==> config.mk <==
export PLATFORM = ihp-sg13g2
export DESIGN_NAME = y_mult_seq_flat
export DESIGN_NICKNAME = d
export VERILOG_FILES = /design/src/rtl/y_mult_seq_pkg.sv /design/src/rtl/y_mult_seq_if.sv /design/src/rtl/y_mult_seq_yadder.sv /design/src/rtl/y_mult_seq.sv /design/src/flat_wrapper.sv
export SDC_FILE = /design/constraint.sdc
export NUM_CORES = 1
export LEC_CHECK = 0
export ABC_CLOCK_PERIOD_IN_PS = 5800
export BUFFER_PORTS_ARGS = -buffer_cell sg13g2_buf_2
export CORE_UTILIZATION = 55
export DETAILED_ROUTE_END_ITERATION = 8
export PLACE_DENSITY = 0.79
export SYNTH_ARGS = -nofsm -noshare
export SYNTH_HDL_FRONTEND = slang
export SYNTH_HIERARCHICAL = 1
export SYNTH_SLANG_ARGS = --single-unit
==> constraint.sdc <==
create_clock -name clk -period 5.8 [get_ports clk]
set_input_delay 1.74 -clock clk [delete_from_list [all_inputs] [get_ports clk]]
set_output_delay 1.74 -clock clk [all_outputs]
set_load 0.05 [all_outputs]
==> src/rtl/y_mult_seq_pkg.sv <==
// Shared definitions for the sequential MULTU multiplier.
// Covers the datapath width and the controller state encoding.
package y_mult_seq_pkg;
    localparam int CPU_WIDTH = 32;

    typedef enum logic [1:0] {
        MULT_IDLE = 2'd0,
        MULT_RUN  = 2'd1,
        MULT_DONE = 2'd2
    } mult_state_e;
endpackage

==> src/rtl/y_mult_seq_if.sv <==
// Request/response bundle between the datapath and the sequential multiplier.
// Carries start, the operands, busy/done and the HI/LO product halves.
interface y_mult_seq_if #(
    parameter int WIDTH = y_mult_seq_pkg::CPU_WIDTH
);
    logic             start;
    logic [WIDTH-1:0] a;
    logic [WIDTH-1:0] b;
    logic             busy;
    logic             done;
    logic [WIDTH-1:0] product_hi;
    logic [WIDTH-1:0] product_lo;

    modport master (
        output start, a, b,
        input  busy, done, product_hi, product_lo
    );

    modport slave (
        input  start, a, b,
        output busy, done, product_hi, product_lo
    );
endinterface

==> src/rtl/y_mult_seq_yadder.sv <==
// WIDTH-bit ripple-carry adder (the yAdder role): z = a + b + cin, with carry-out.
// It is built from per-bit full-adder equations, so no '+' operator is inferred.
module y_mult_seq_yadder #(
    parameter int WIDTH = 32
) (
    output logic [WIDTH-1:0] z,
    output logic             cout,
    input  logic [WIDTH-1:0] a,
    input  logic [WIDTH-1:0] b,
    input  logic             cin
);
    always_comb begin : ripple
        logic c;
        c = cin;
        z = '0;
        for (int i = 0; i < WIDTH; i++) begin
            z[i] = a[i] ^ b[i] ^ c;
            c    = (a[i] & b[i]) | (c & (a[i] ^ b[i]));
        end
        cout = c;
    end
endmodule

==> src/rtl/y_mult_seq.sv <==
// Unsigned shift-and-add multiplier that performs one adder pass per clock.
// It produces a 2*WIDTH product in HI/LO form under a start/busy/done handshake.
module y_mult_seq
    import y_mult_seq_pkg::*;
#(
    parameter int WIDTH = CPU_WIDTH
) (
    input  logic        clk,
    input  logic        rst_n,
    y_mult_seq_if.slave bus
);
    localparam int CW = $clog2(WIDTH);

    mult_state_e      state_q, state_d;
    logic [WIDTH-1:0] m_q, m_d;
    logic [WIDTH-1:0] acc_q, acc_d;
    logic [WIDTH-1:0] q_q, q_d;
    logic [CW-1:0]    count_q, count_d;
    logic [WIDTH-1:0] hi_q, hi_d;
    logic [WIDTH-1:0] lo_q, lo_d;

    logic [WIDTH-1:0] addend;
    logic [WIDTH-1:0] sum;
    logic             cout;

    assign addend = q_q[0] ? m_q : '0;

    y_mult_seq_yadder #(.WIDTH(WIDTH)) u_adder (
        .z    (sum),
        .cout (cout),
        .a    (acc_q),
        .b    (addend),
        .cin  (1'b0)
    );

    always_comb begin
        state_d = state_q;
        m_d     = m_q;
        acc_d   = acc_q;
        q_d     = q_q;
        count_d = count_q;
        hi_d    = hi_q;
        lo_d    = lo_q;
        case (state_q)
            MULT_IDLE, MULT_DONE: begin
                if (bus.start) begin
                    m_d     = bus.a;
                    q_d     = bus.b;
                    acc_d   = '0;
                    count_d = CW'(WIDTH - 1);
                    state_d = MULT_RUN;
                end else begin
                    state_d = MULT_IDLE;
                end
            end
            MULT_RUN: begin
                // {cout,sum,Q} shifted right by one: the carry becomes the new ACC MSB.
                acc_d = {cout, sum[WIDTH-1:1]};
                q_d   = {sum[0], q_q[WIDTH-1:1]};
                if (count_q == '0) begin
                    state_d = MULT_DONE;
                    hi_d    = {cout, sum[WIDTH-1:1]};
                    lo_d    = {sum[0], q_q[WIDTH-1:1]};
                end else begin
                    count_d = count_q - CW'(1);
                end
            end
            default: state_d = MULT_IDLE;
        endcase
    end

    always_ff @(posedge clk or negedge rst_n) begin
        if (!rst_n) begin
            state_q <= MULT_IDLE;
            m_q     <= '0;
            acc_q   <= '0;
            q_q     <= '0;
            count_q <= '0;
            hi_q    <= '0;
            lo_q    <= '0;
        end else begin
            state_q <= state_d;
            m_q     <= m_d;
            acc_q   <= acc_d;
            q_q     <= q_d;
            count_q <= count_d;
            hi_q    <= hi_d;
            lo_q    <= lo_d;
        end
    end

    assign bus.busy       = (state_q == MULT_RUN);
    assign bus.done       = (state_q == MULT_DONE);
    assign bus.product_hi = hi_q;
    assign bus.product_lo = lo_q;
endmodule

==> src/flat_wrapper.sv <==
// flat-port wrapper written by rule: the top's interface ports become plain ports
module y_mult_seq_flat import y_mult_seq_pkg::*;
#(
    parameter int WIDTH = CPU_WIDTH
)
  (clk, rst_n, bus_start, bus_a, bus_b, bus_busy, bus_done, bus_product_hi, bus_product_lo);
  y_mult_seq_if #(.WIDTH(WIDTH)) bus_i ();
  input  logic clk;
  input  logic rst_n;
  input wire logic [$bits(bus_i.start)-1:0] bus_start;
  input wire logic [$bits(bus_i.a)-1:0] bus_a;
  input wire logic [$bits(bus_i.b)-1:0] bus_b;
  output wire logic [$bits(bus_i.busy)-1:0] bus_busy;
  output wire logic [$bits(bus_i.done)-1:0] bus_done;
  output wire logic [$bits(bus_i.product_hi)-1:0] bus_product_hi;
  output wire logic [$bits(bus_i.product_lo)-1:0] bus_product_lo;
  assign bus_i.start = bus_start;
  assign bus_i.a = bus_a;
  assign bus_i.b = bus_b;
  assign bus_busy = bus_i.busy;
  assign bus_done = bus_i.done;
  assign bus_product_hi = bus_i.product_hi;
  assign bus_product_lo = bus_i.product_lo;
  y_mult_seq #(.WIDTH(WIDTH)) u_core (.clk(clk), .rst_n(rst_n), .bus(bus_i));
endmodule
* Word-level counts from Yosys, hierarchy flattened
Cells that the tools add are included.
** Word-level totals
- Register bits after elaboration :: 167
- Bits in latches :: 0
- Bits in writable memories :: 0
- ROM bits :: 0
- Input port bits :: 67
- Memories :: 0
** Operators by class
- Add/sub/neg operators :: 1
- $mul :: 0
- Divide/modulo/power cells :: 0
- $lt $le $gt $ge :: 0
- Eq/ne operators :: 5
- Shifts and indexed selects :: 0
- Multiplexer cells :: 11
- Bitwise gates (word level) :: 157
- Reduce and logical (&&, ||, !) cells :: 8
** Operators by type and width (count)
- one-hot mux 32 bit (2 select lines) :: 2
- 2-to-1 mux 32 bit :: 3
- AND 1 bit :: 63
- bitwise XOR 1 bit :: 63
- bitwise OR 1 bit :: 31
- 2-to-1 mux 5 bit :: 2
- one-hot mux 5 bit (2 select lines) :: 1
- AND reduction 2 bit :: 3
- zero test 5 bit :: 1
- subtractor 5 x 1 -> 5 bit (second input constant) :: 1
- inequality test 2 bit (second input constant) :: 2
- one-hot mux 2 bit (2 select lines) :: 1
- AND reduction 3 bit :: 1
- equality test 2 x 1 -> 1 bit (second input constant) :: 1
- equality test 2 bit (second input constant) :: 1
- zero test 2 bit :: 1
- 2-to-1 mux 2 bit :: 1
- inequality test 2 x 1 -> 1 bit (second input constant) :: 1
- nonzero test 2 bit :: 1
- OR reduction 2 bit :: 1
- 2-to-1 mux 1 bit :: 1

* Depth between registers and ports, before layout
Gate-level depths: netlist of the first run.
- Depth after elaboration :: 65
- Gate-level depth with buffers :: 18
- Gate-level depth less buffers :: 15

* Hierarchy
The synthesis of the first run kept the hierarchy.
** Modules (own cells, without submodules)
- y_mult_seq :: times used 1, cells each 556, area each 12523.6 um^2, seq. area each 8181.1 um^2
- y_mult_seq_yadder :: times used 1, cells each 287, area each 2982.8 um^2, seq. area each 0.0 um^2

* Worst setup path before layout of the first run
OpenSTA, ideal clock, no wires.
- Path kind :: reg2out
- Start :: reg u_core.state_q[0]
- End :: out bus_busy
- Data arrival time :: 754 ps
- Path slack :: 3306 ps
- Cell stages (with the launch flop) :: 5
- Buffers on the path :: 2
- Path through :: dfrbpq_1 nand2b_1 buf_1 inv_1 buf_1
** Between the ends
- Longest elaborated chain between the ends :: 1
** RTL lines
- start: declaration :: line y_mult_seq.sv:14 : mult_state_e state_q, state_d;
- start signal: assignment :: line y_mult_seq.sv:82 : state_q <= state_d;
- equality test 2 x 1 -> 1 bit :: line y_mult_seq.sv:92 : assign bus.busy = (state_q == MULT_RUN);
- end: declaration :: line flat_wrapper.sv:13 : output wire logic [$bits(bus_i.busy)-1:0] bus_busy;
Every way passes these cells.

* Worst setup path in the final report of the first run
Same ends and word-level chain as after synthesis.

==> results_dict.tcl, run 1 <==
set metrics [dict create \
    status "finished, violations left" \
    violations "max-fanout violations" \
    pin_count 133 \
    dieArea_mm2 0.04117 \
    rr_startpoint "u_core/q_q[0]" \
    max_cap_viol_count 0 \
    clock_latency_ps 370 \
    nWellTaps 0 \
    grt_usage_pct 9.256 \
    htree_levels 5 \
    synth_common_cells "167 x dfrbpq_1, 97 x mux2_1, 97 x o21ai_1" \
    drv_fanout 1 \
    die_h_um 202.9 \
    ir_drop_mv 3.494 \
    drtIter0Drc 402 \
    relSlewSlack_pct 87.42 \
    reg2reg_depth 17 \
    yosysMostFrequentCell "dfrbpq_1" \
    drive_gt1_share_pct 17.60 \
    grt_max_degree 17 \
    tns_ps 0 \
    rows 44 \
    nNetsFinal 1130 \
    numCtsBuffers 49 \
    whs_ps 303.8 \
    holdBufCountCts 0 \
    hold_depth 2 \
    critPathKind "flop to output pin" \
    wire_per_inst_um 26.50 \
    hold_viol 0 \
    hp-class "flop to flop" \
    drc_errors 0 \
    cts_setup_buffers 0 \
    syn_inst 843 \
    worstMarginPinSlew_ps 315.5 \
    slew_viol_final 0 \
    seq_area_mm2 0.008181 \
    antenna_found_initial 0 \
    p_per_area_mw_per_mm2 302.8 \
    synth_area_mm2 0.01551 \
    max_freq_mhz 338.3 \
    p_leak_nw 736.1 \
    grt_pass1_vias 6858 \
    wirelength_mm 28.30 \
    min_to "u_core/acc_q[20]" \
    metal3_wirelength_mm 12.51 \
    synth_cell_type_count 35 \
    avgSynthCellArea_um2 18.40 \
    setup_viol 0 \
    route.metal4.wl_um 542 \
    period_share_pct 50.97 \
    rr_endpoint "u_core/acc_q[30]" \
    yosys.area.top_type "dfrbpq_1" \
    ys_seq_area_share_pct 52.76 \
    core_mm2 0.02786 \
    via_per_inst 6.090 \
    holdCritStartpoint "u_core/acc_q[20]" \
    clock_sinks 167 \
    arrival_ps 1220 \
    synth.yosys.warnings 5 \
    overflow 0 \
    ys.flop_type "dfrbpq_1" \
    portBuffers 132 \
    totalPowerFinal_mw 5.534 \
    n_antenna_cell 0 \
    synth.top_cell.area_share_pct 52.76 \
    ys_ff_latch 167 \
    crit_fanout 8 \
    dp_hpwl_mm 21.68 \
    ant_nets 0 \
    worstPathRequired_ps 4060 \
    routed-via-count 6504 \
    cts-root-buf "buf_8" \
    cts_buffer_depth 3 \
    synth_area_leaders "dfrbpq_1 53%, mux2_1 11%, o21ai_1 5.7%" \
    startpoint_type "flop" \
    final.fill_count 1314 \
    multiInputGateArea_mm2 0.006320 \
    fin_crit_ps 2956 \
    regToRegSetupSlack_ps 2920 \
    fin_skew_ps 12.41 \
    die_w_um 202.9 \
    drtPass1Iterations 4 \
    clk_pin_slew_worst_paths_ps 30 \
    start_util_pct 55.66 \
    grt_first_pass_wirelength_mm 44.72 \
    tritoncts "built" \
    rsz0062_at_grt "no" \
    cts_resized 0 \
    place_congestion 0.5457 \
    area_growth_pct 17.85 \
    critPathCaptureType "output pin" \
    metal2_length_mm 15.25 \
]
critical path, stage by stage, from the launching register on:
cell and delay (ps):
dfrbpq_1 220, nand2b_1 200, inv_1 230, buf_2 200
layer usage:
layer / track usage [%] / part of all wire, % / vias to the layer above
Metal3: 14.45 / 44 / 95
Metal4: 0.07575 / 1.9 / 0
Metal5: 0 / 0 / -
Metal1: - / - / 3442
Metal2: 23.51 / 54 / 2967
cell type report:
class                           count  share of cell area [%]
Clock inverter                      7                  0.2085
Timing Repair Buffer              208                   9.570
Inverter                           85                   2.532
Multi-Input combinational cell    549                   34.58
Sequential cell                   167                   44.76
Tie cell                            3                  0.1191
Clock buffer                       49                   8.230
kinds of logic after synthesis:
kind of cell           after synthesis  synth area share [%]
AND/OR/NAND/NOR                    215                 12.34
AO/OA/AOI/OAI                      174                 11.15
flip-flops                         167                 52.76
buffers and inverters              126                 6.447
multiplexers                        97                 11.35
XOR/XNOR                            63                 5.897
other                                1               0.04680
placed cells by master (no fill, tap or decap), types with 2 or more instances in the layout:
cell type / instances
dfrbpq_1: 167
buf_2: 132
mux2_1: 97
o21ai_1: 97
inv_1: 92
buf_1: 76
nand2_1: 51
xnor2_1: 45
nor2_1: 41
and2_1: 39
a22oi_1: 36
buf_8: 33
a21oi_1: 22
xor2_1: 18
nand3_1: 18
buf_16: 16
nor3_1: 11
nor4_1: 10
a21o_1: 9
or3_1: 8
nand2b_1: 7
a221oi_1: 7
or2_1: 6
and3_1: 5
nor2b_1: 4
and4_1: 4
or4_1: 3
tielo: 3
a21oi_2: 3
nand4_1: 3
nor3_2: 2
worst max-delay path by stage:
stage | slack [ps] | cells after the start | start | to
finish | 2840 | 3 | u_core/state_q[0] | bus_busy
global route | 2620 | 17 | u_core/q_q[0] | u_core/acc_q[31]
CTS | 2820 | 3 | u_core/state_q[0] | bus_busy
detailed placement | 2580 | 7 | bus_start | u_core/m_q[4]
floorplan | 3310 | 4 | u_core/state_q[0] | bus_busy
global placement | 2630 | 7 | bus_start | u_core/m_q[8]
flip-flops by register name, indices dropped and copies added (netlist names):
register               count
u_core/count_q             5
u_core/acc_q              32
u_core/bus.product_hi     32
u_core/q_q                32
u_core/state_q             2
u_core/m_q                32
u_core/bus.product_lo     32
through the flow:
step	area [um^2]	instances	utilization, %	worst slack (ps)
final	18280	1068	65.60	2844
after detailed placement	16730	1012	60.06	2581
after floorplan	15520	845	-	3306
after global placement	16730	1012	60.06	2631
after global routing	18280	1068	65.60	2622
after CTS	18280	1068	65.60	2823
power breakdown:
part	internal, mW	switching, mW
clock network	0.821	0.380
logic	0.718	1.07
registers	2.29	0.248
total	3.83	1.70
No activity file was read; power rests on OpenSTA's default activity.
==> run 2: changes to the inputs <==
--- a/config.mk
+++ b/config.mk
@@ -5,11 +5,11 @@
 export SDC_FILE = /design/constraint.sdc
 export NUM_CORES = 1
 export LEC_CHECK = 0
-export ABC_CLOCK_PERIOD_IN_PS = 5800
+export ABC_CLOCK_PERIOD_IN_PS = 2500
 export BUFFER_PORTS_ARGS = -buffer_cell sg13g2_buf_2
-export CORE_UTILIZATION = 55
+export CORE_UTILIZATION = 52
 export DETAILED_ROUTE_END_ITERATION = 8
-export PLACE_DENSITY = 0.79
+export PLACE_DENSITY = 0.78
 export SYNTH_ARGS = -nofsm -noshare
 export SYNTH_HDL_FRONTEND = slang
 export SYNTH_HIERARCHICAL = 1
==> constraint.sdc (replaced) <==
create_clock -name clk -period 2.5 [get_ports clk]
set_input_delay 0.75 -clock clk [delete_from_list [all_inputs] [get_ports clk]]
set_output_delay 0.75 -clock clk [all_outputs]
set_load 0.05 [all_outputs]
==> run 2 against run 1 <==
The flow still finishes with violations (max-fanout violations). Cell count increased by 2.8%. Utilization decreased by 1.9 points. Combinational power increased by 140%. Clock power increased by 130%. Wire length decreased by 0.12%. Critical path type is now flop to flop.
==> results_dict.tcl, run 2 (synthesis gave the netlist of run 1 again) <==
set metrics [dict create \
    dp_hpwl_mm 21.55 \
    whs_ps 312.4 \
    nNetsFinal 1160 \
    dp_cells 1019 \
    area_growth_pct 20.32 \
    arrival_ps 2600 \
    relSlewSlack_pct 82.59 \
    grt_pass1_vias 6897 \
    layout_commonest_cell "dfrbpq_1" \
    core_mm2 0.02931 \
    fin_crit_ps 2360 \
    grt_first_pass_wirelength_mm 44.57 \
    overflow 0 \
    critPathCaptureType "flop" \
    ir_drop_mv 7.469 \
    worstPathRequired_ps 2740 \
    cts-root-buf "buf_8" \
    fin_skew_ps 8.097 \
    startpoint_type "flop" \
    period_share_pct 94.40 \
    holdBufCountCts 0 \
    max_cap_viol_count 0 \
    crit_fanout 8 \
    tns_ps 0 \
    drtPass1Iterations 4 \
    place_congestion 0.5408 \
    clock_latency_ps 370 \
    die_w_um 207.7 \
    die_h_um 207.7 \
    grt_max_degree 17 \
    route.metal4.wl_um 498 \
    fin_cells 1098 \
    layout_common_cells "166 x dfrbpq_1, 144 x buf_2, 97 x mux2_1, 97 x o21ai_1, 92 x inv_1" \
    rsz0062_at_grt "yes" \
    drtIter0Drc 256 \
    slew_viol_final 0 \
    htree_levels 5 \
    hold_viol 0 \
    p_leak_nw 804.7 \
    numCtsBuffers 49 \
    setup_viol 0 \
    ant_nets 0 \
    via_per_inst 5.988 \
    clock_sinks 167 \
    worstMarginPinSlew_ps 436.6 \
    cts_buffer_depth 3 \
    tritoncts "built" \
    violations "max-fanout violations" \
    p_per_area_mw_per_mm2 696.0 \
    pin_count 133 \
    status "finished, violations left" \
    metal2_length_mm 14.96 \
    hp-class "flop to flop" \
    routed-via-count 6575 \
    drv_fanout 1 \
    wire_per_inst_um 25.74 \
    drc_errors 0 \
    nWellTaps 0 \
    start_util_pct 52.91 \
    max_freq_mhz 423.7 \
    drive_gt1_share_pct 20.40 \
    metal3_wirelength_mm 12.80 \
    critPathKind "flop to flop" \
    clk_pin_slew_worst_paths_ps 30 \
    grt_usage_pct 8.779 \
    wirelength_mm 28.27 \
    rows 45 \
    dieArea_mm2 0.04314 \
    portBuffers 132 \
    n_antenna_cell 0 \
    antenna_found_initial 0 \
]
==> run 2: changes by cell type in the layout (fill, tap and decap cells not counted), sizes merged <==
cell	previous run	this run
buf	257	287
==> run 2: final timing paths <==
kind	start	endpoint	slack, ps	cells past startpoint
worst max-delay path	u_core/q_q[0]	u_core/acc_q[30]	140	16
worst max register to register	u_core/q_q[0]	u_core/acc_q[30]	140	16
worst min register to register	u_core/bus.product_hi[14]	u_core/bus.product_hi[14]	310	1
min in group asynchronous	rst_n	u_core/q_q[30]	780	2
worst min-delay path	u_core/bus.product_hi[14]	u_core/bus.product_hi[14]	310	1
max in group asynchronous	rst_n	u_core/m_q[7]	1240	4
==> run 2: per-layer routing <==
layer	track usage [%]	share of wire, %	vias up
Metal5	0	0	-
Metal3	14.57	45	119
Metal1	-	-	3502
Metal4	0.06166	1.8	0
Metal2	21.12	53	2954
==> run 2: layout make-up <==
| class | count | area (um^2) |
|---|---|---|
| Inverter | 85 | 462.7 |
| Clock buffer | 49 | 1504 |
| Timing Repair Buffer | 238 | 2027 |
| Multi-Input combinational cell | 549 | 6423 |
| Tie cell | 3 | 21.77 |
| Clock inverter | 7 | 38.10 |
| Fill cell | 1412 | 10650 |
| Sequential cell | 167 | 8183 |
==> run 2: through the flow <==
| stage | utilization (%) | worst slack (ps) | power (mW) | cell area, um^2 |
|---|---|---|---|---|
| floorplan | - | 244.6 | 8.963 | 15520 |
| global placement | 57.38 | 125.6 | 9.950 | 16820 |
| detailed placement | 57.38 | -10.17 | 10.08 | 16820 |
| CTS | 62.78 | 29.48 | 12.91 | 18400 |
| global route | 63.66 | -25.86 | 13.69 | 18660 |
| finish | 63.66 | 139.9 | 12.99 | 18660 |
==> run 2: worst max-delay path: stages, from the launching register on <==
cell and delay, ps:
dfrbpq_2 220, buf_8 100, and2_2 100, a21o_1 110
a221oi_1 120, or2_2 130, o21ai_1 60, and2_1 90
or4_1 220, a22oi_1 210, nor4_1 80, or4_1 300
a21oi_2 100, a21o_1 90, and4_1 170, nand2_1 60
o21ai_1 40
==> run 2: timing repair <==
action                     in CTS  in global routing
setup endpoints to repair       4                 20
pin swaps                       2                 23
setup buffers                   3                 20
gates resized for setup         3                 20
==> run 2: power by group <==
part           internal, mW  switching, mW
Clock                  1.90          0.869
Combinational          1.78           2.52
Sequential             5.33          0.582
==> run 3: changes to the inputs <==
--- a/config.mk
+++ b/config.mk
@@ -7,9 +7,8 @@
 export LEC_CHECK = 0
 export ABC_CLOCK_PERIOD_IN_PS = 2500
 export BUFFER_PORTS_ARGS = -buffer_cell sg13g2_buf_2
-export CORE_UTILIZATION = 52
+export CORE_UTILIZATION = 38
 export DETAILED_ROUTE_END_ITERATION = 8
-export PLACE_DENSITY = 0.78
 export SYNTH_ARGS = -nofsm -noshare
 export SYNTH_HDL_FRONTEND = slang
 export SYNTH_HIERARCHICAL = 1
==> run 3 against run 2 <==
Clock-buffer cell count unchanged. Largest cell class unchanged. Non-clock buffer count rose by 3. Via count grew 0.14%. Worst hold slack about the same. Utilization fell by 18 points. The flow still finishes with violations (max-fanout violations). Flip-flop and latch count unchanged. Critical path depth rose by 1. Sequential power hardly changed. Cell count grew 0.27%.
==> results_dict.tcl, run 3 (synthesis gave the netlist of run 1 again) <==
set metrics [dict create \
    status "finished, violations left" \
    violations "max-fanout violations" \
    clock_sinks 167 \
    startpoint_type "flop" \
    crit_fanout 8 \
    wirelength_mm 29.56 \
    p_leak_nw 1485 \
    max_freq_mhz 425.6 \
    overflow 0 \
    grt_usage_pct 6.981 \
    numCtsBuffers 49 \
    worstPathRequired_ps 2740 \
    fin_skew_ps 9.295 \
    drive_gt1_share_pct 19.44 \
    worstMarginPinSlew_ps 340.8 \
    layout_commonest_cell "dfrbpq_1" \
    cts_buffer_depth 3 \
    hp-class "flop to flop" \
    clk_pin_slew_worst_paths_ps 30 \
    pre_cts_ws_ps -3.978 \
    drtIter0Drc 304 \
    max_cap_viol_count 0 \
    ant_nets 0 \
    p_per_area_mw_per_mm2 697.1 \
    rr_startpoint "u_core/q_q[0]" \
    metal3_wirelength_mm 14.01 \
    startpoint "u_core/q_q[0]" \
    layout_common_cells "166 x dfrbpq_1, 145 x buf_2, 97 x mux2_1, 97 x o21ai_1, 95 x buf_1" \
    portBuffers 132 \
    cp_slowest_stage_delay_ps 290 \
    via_per_inst 5.980 \
    ir_drop_mv 27.35 \
    die_w_um 237.0 \
    rows 53 \
    wire_per_inst_um 26.85 \
    route.metal4.wl_um 498 \
    start_util_pct 38.40 \
    dieArea_mm2 0.05618 \
    grt_max_degree 17 \
    grt_first_pass_wirelength_mm 45.70 \
    nNetsFinal 1163 \
    setup_viol 0 \
    fin_cells 1101 \
    holdCritStartpoint "u_core/bus.product_hi[18]" \
    drv_fanout 1 \
    grt_pass1_vias 6867 \
    pin_count 133 \
    nWellTaps 0 \
    setup_ws_ps 150.5 \
    period_share_pct 93.98 \
    critPathCaptureType "flop" \
    whs_ps 312.7 \
    tritoncts "built" \
    totalPowerFinal_mw 12.97 \
    antenna_found_initial 0 \
    drtPass1Iterations 4 \
    core_mm2 0.04039 \
    drc_errors 0 \
    htree_levels 5 \
    cpMaxStageDelayCell "or4_1" \
    area_growth_pct 20.01 \
    place_congestion 0.5426 \
    fin_crit_ps 2349 \
    slew_viol_final 0 \
    final.fill_count 2349 \
    multiInputGateArea_mm2 0.006381 \
    tns_ps 0 \
    die_h_um 237.0 \
    path_cells "buf_2, and2_2, a21o_1, a221oi_1, or2_2, o21ai_1, and2_1, or4_1, a22oi_1, buf_4, nor4_2, or4_1, a21oi_2, a21o_1, and4_1, nand2_1, o21ai_1" \
    clock_latency_ps 370 \
    routed-via-count 6584 \
    dp_hpwl_mm 22.57 \
    critPathKind "flop to flop" \
    dp_cells 1028 \
    hold_viol 0 \
    relSlewSlack_pct 86.41 \
    seq_area_mm2 0.008183 \
    metal2_length_mm 15.05 \
    n_antenna_cell 0 \
    cts-root-buf "buf_8" \
    arrival_ps 2590 \
]
-- run 3: report_power, final --
| part | switching, mW | total, mW | internal, mW |
|---|---|---|---|
| logic | 2.51 | 4.27 | 1.76 |
| registers | 0.579 | 5.91 | 5.33 |
| clock network | 0.888 | 2.79 | 1.90 |
-- run 3: worst paths after layout --
kind,endpoint,slack (ps),cells after the start
max,u_core/acc_q[30],150,17
max reg2reg,u_core/acc_q[30],150,17
min in group asynchronous,u_core/acc_q[28],770,2
max in group asynchronous,u_core/acc_q[8],1200,4
min,u_core/bus.product_hi[18],310,1
min reg2reg,u_core/bus.product_hi[18],310,1
-- run 3: critical path: cells and delay by family (launching register included) --
kind                   cells  cell delay [ps]
and+or+nand+nor            8             1130
DFF                        1              210
buffers and inverters      2              260
AOI/OAI and AO/OA          7              630
-- run 3: stage by stage --
| step | instance area, um^2 | util (%) |
|---|---|---|
| detailed placement | 16870 | 41.77 |
| CTS | 18440 | 45.66 |
| floorplan | 15520 | - |
| global placement | 16870 | 41.77 |
| finish | 18610 | 46.08 |
| global route | 18610 | 46.08 |
-- run 3: routing by layer --
layer	vias up	global-route usage (%)	part of all wire, %
Metal4	0	0	1.7
Metal1	3508	-	-
Metal5	-	0	0
Metal2	2991	16.16	51
Metal3	85	12.12	47
-- run 3: final cells by class --
type / instances / area share, %
tie cells: 3 / 0.1170
clock buffers: 49 / 8.082
multi-input cells: 549 / 34.29
flip-flops and latches: 167 / 43.97
repair buffers: 241 / 10.85
clock inverters: 7 / 0.2047
inverters: 85 / 2.486
-- run 3: timing repair --
| item | in CTS | in global routing |
|---|---|---|
| setup buffers | 4 | 13 |
| setup endpoints to repair | 4 | 23 |
| pin swaps | 3 | 14 |
| hold buffers | 0 | 0 |
| resized for setup | 1 | 12 |
| endpoints found under the hold margin | 0 | 0 |
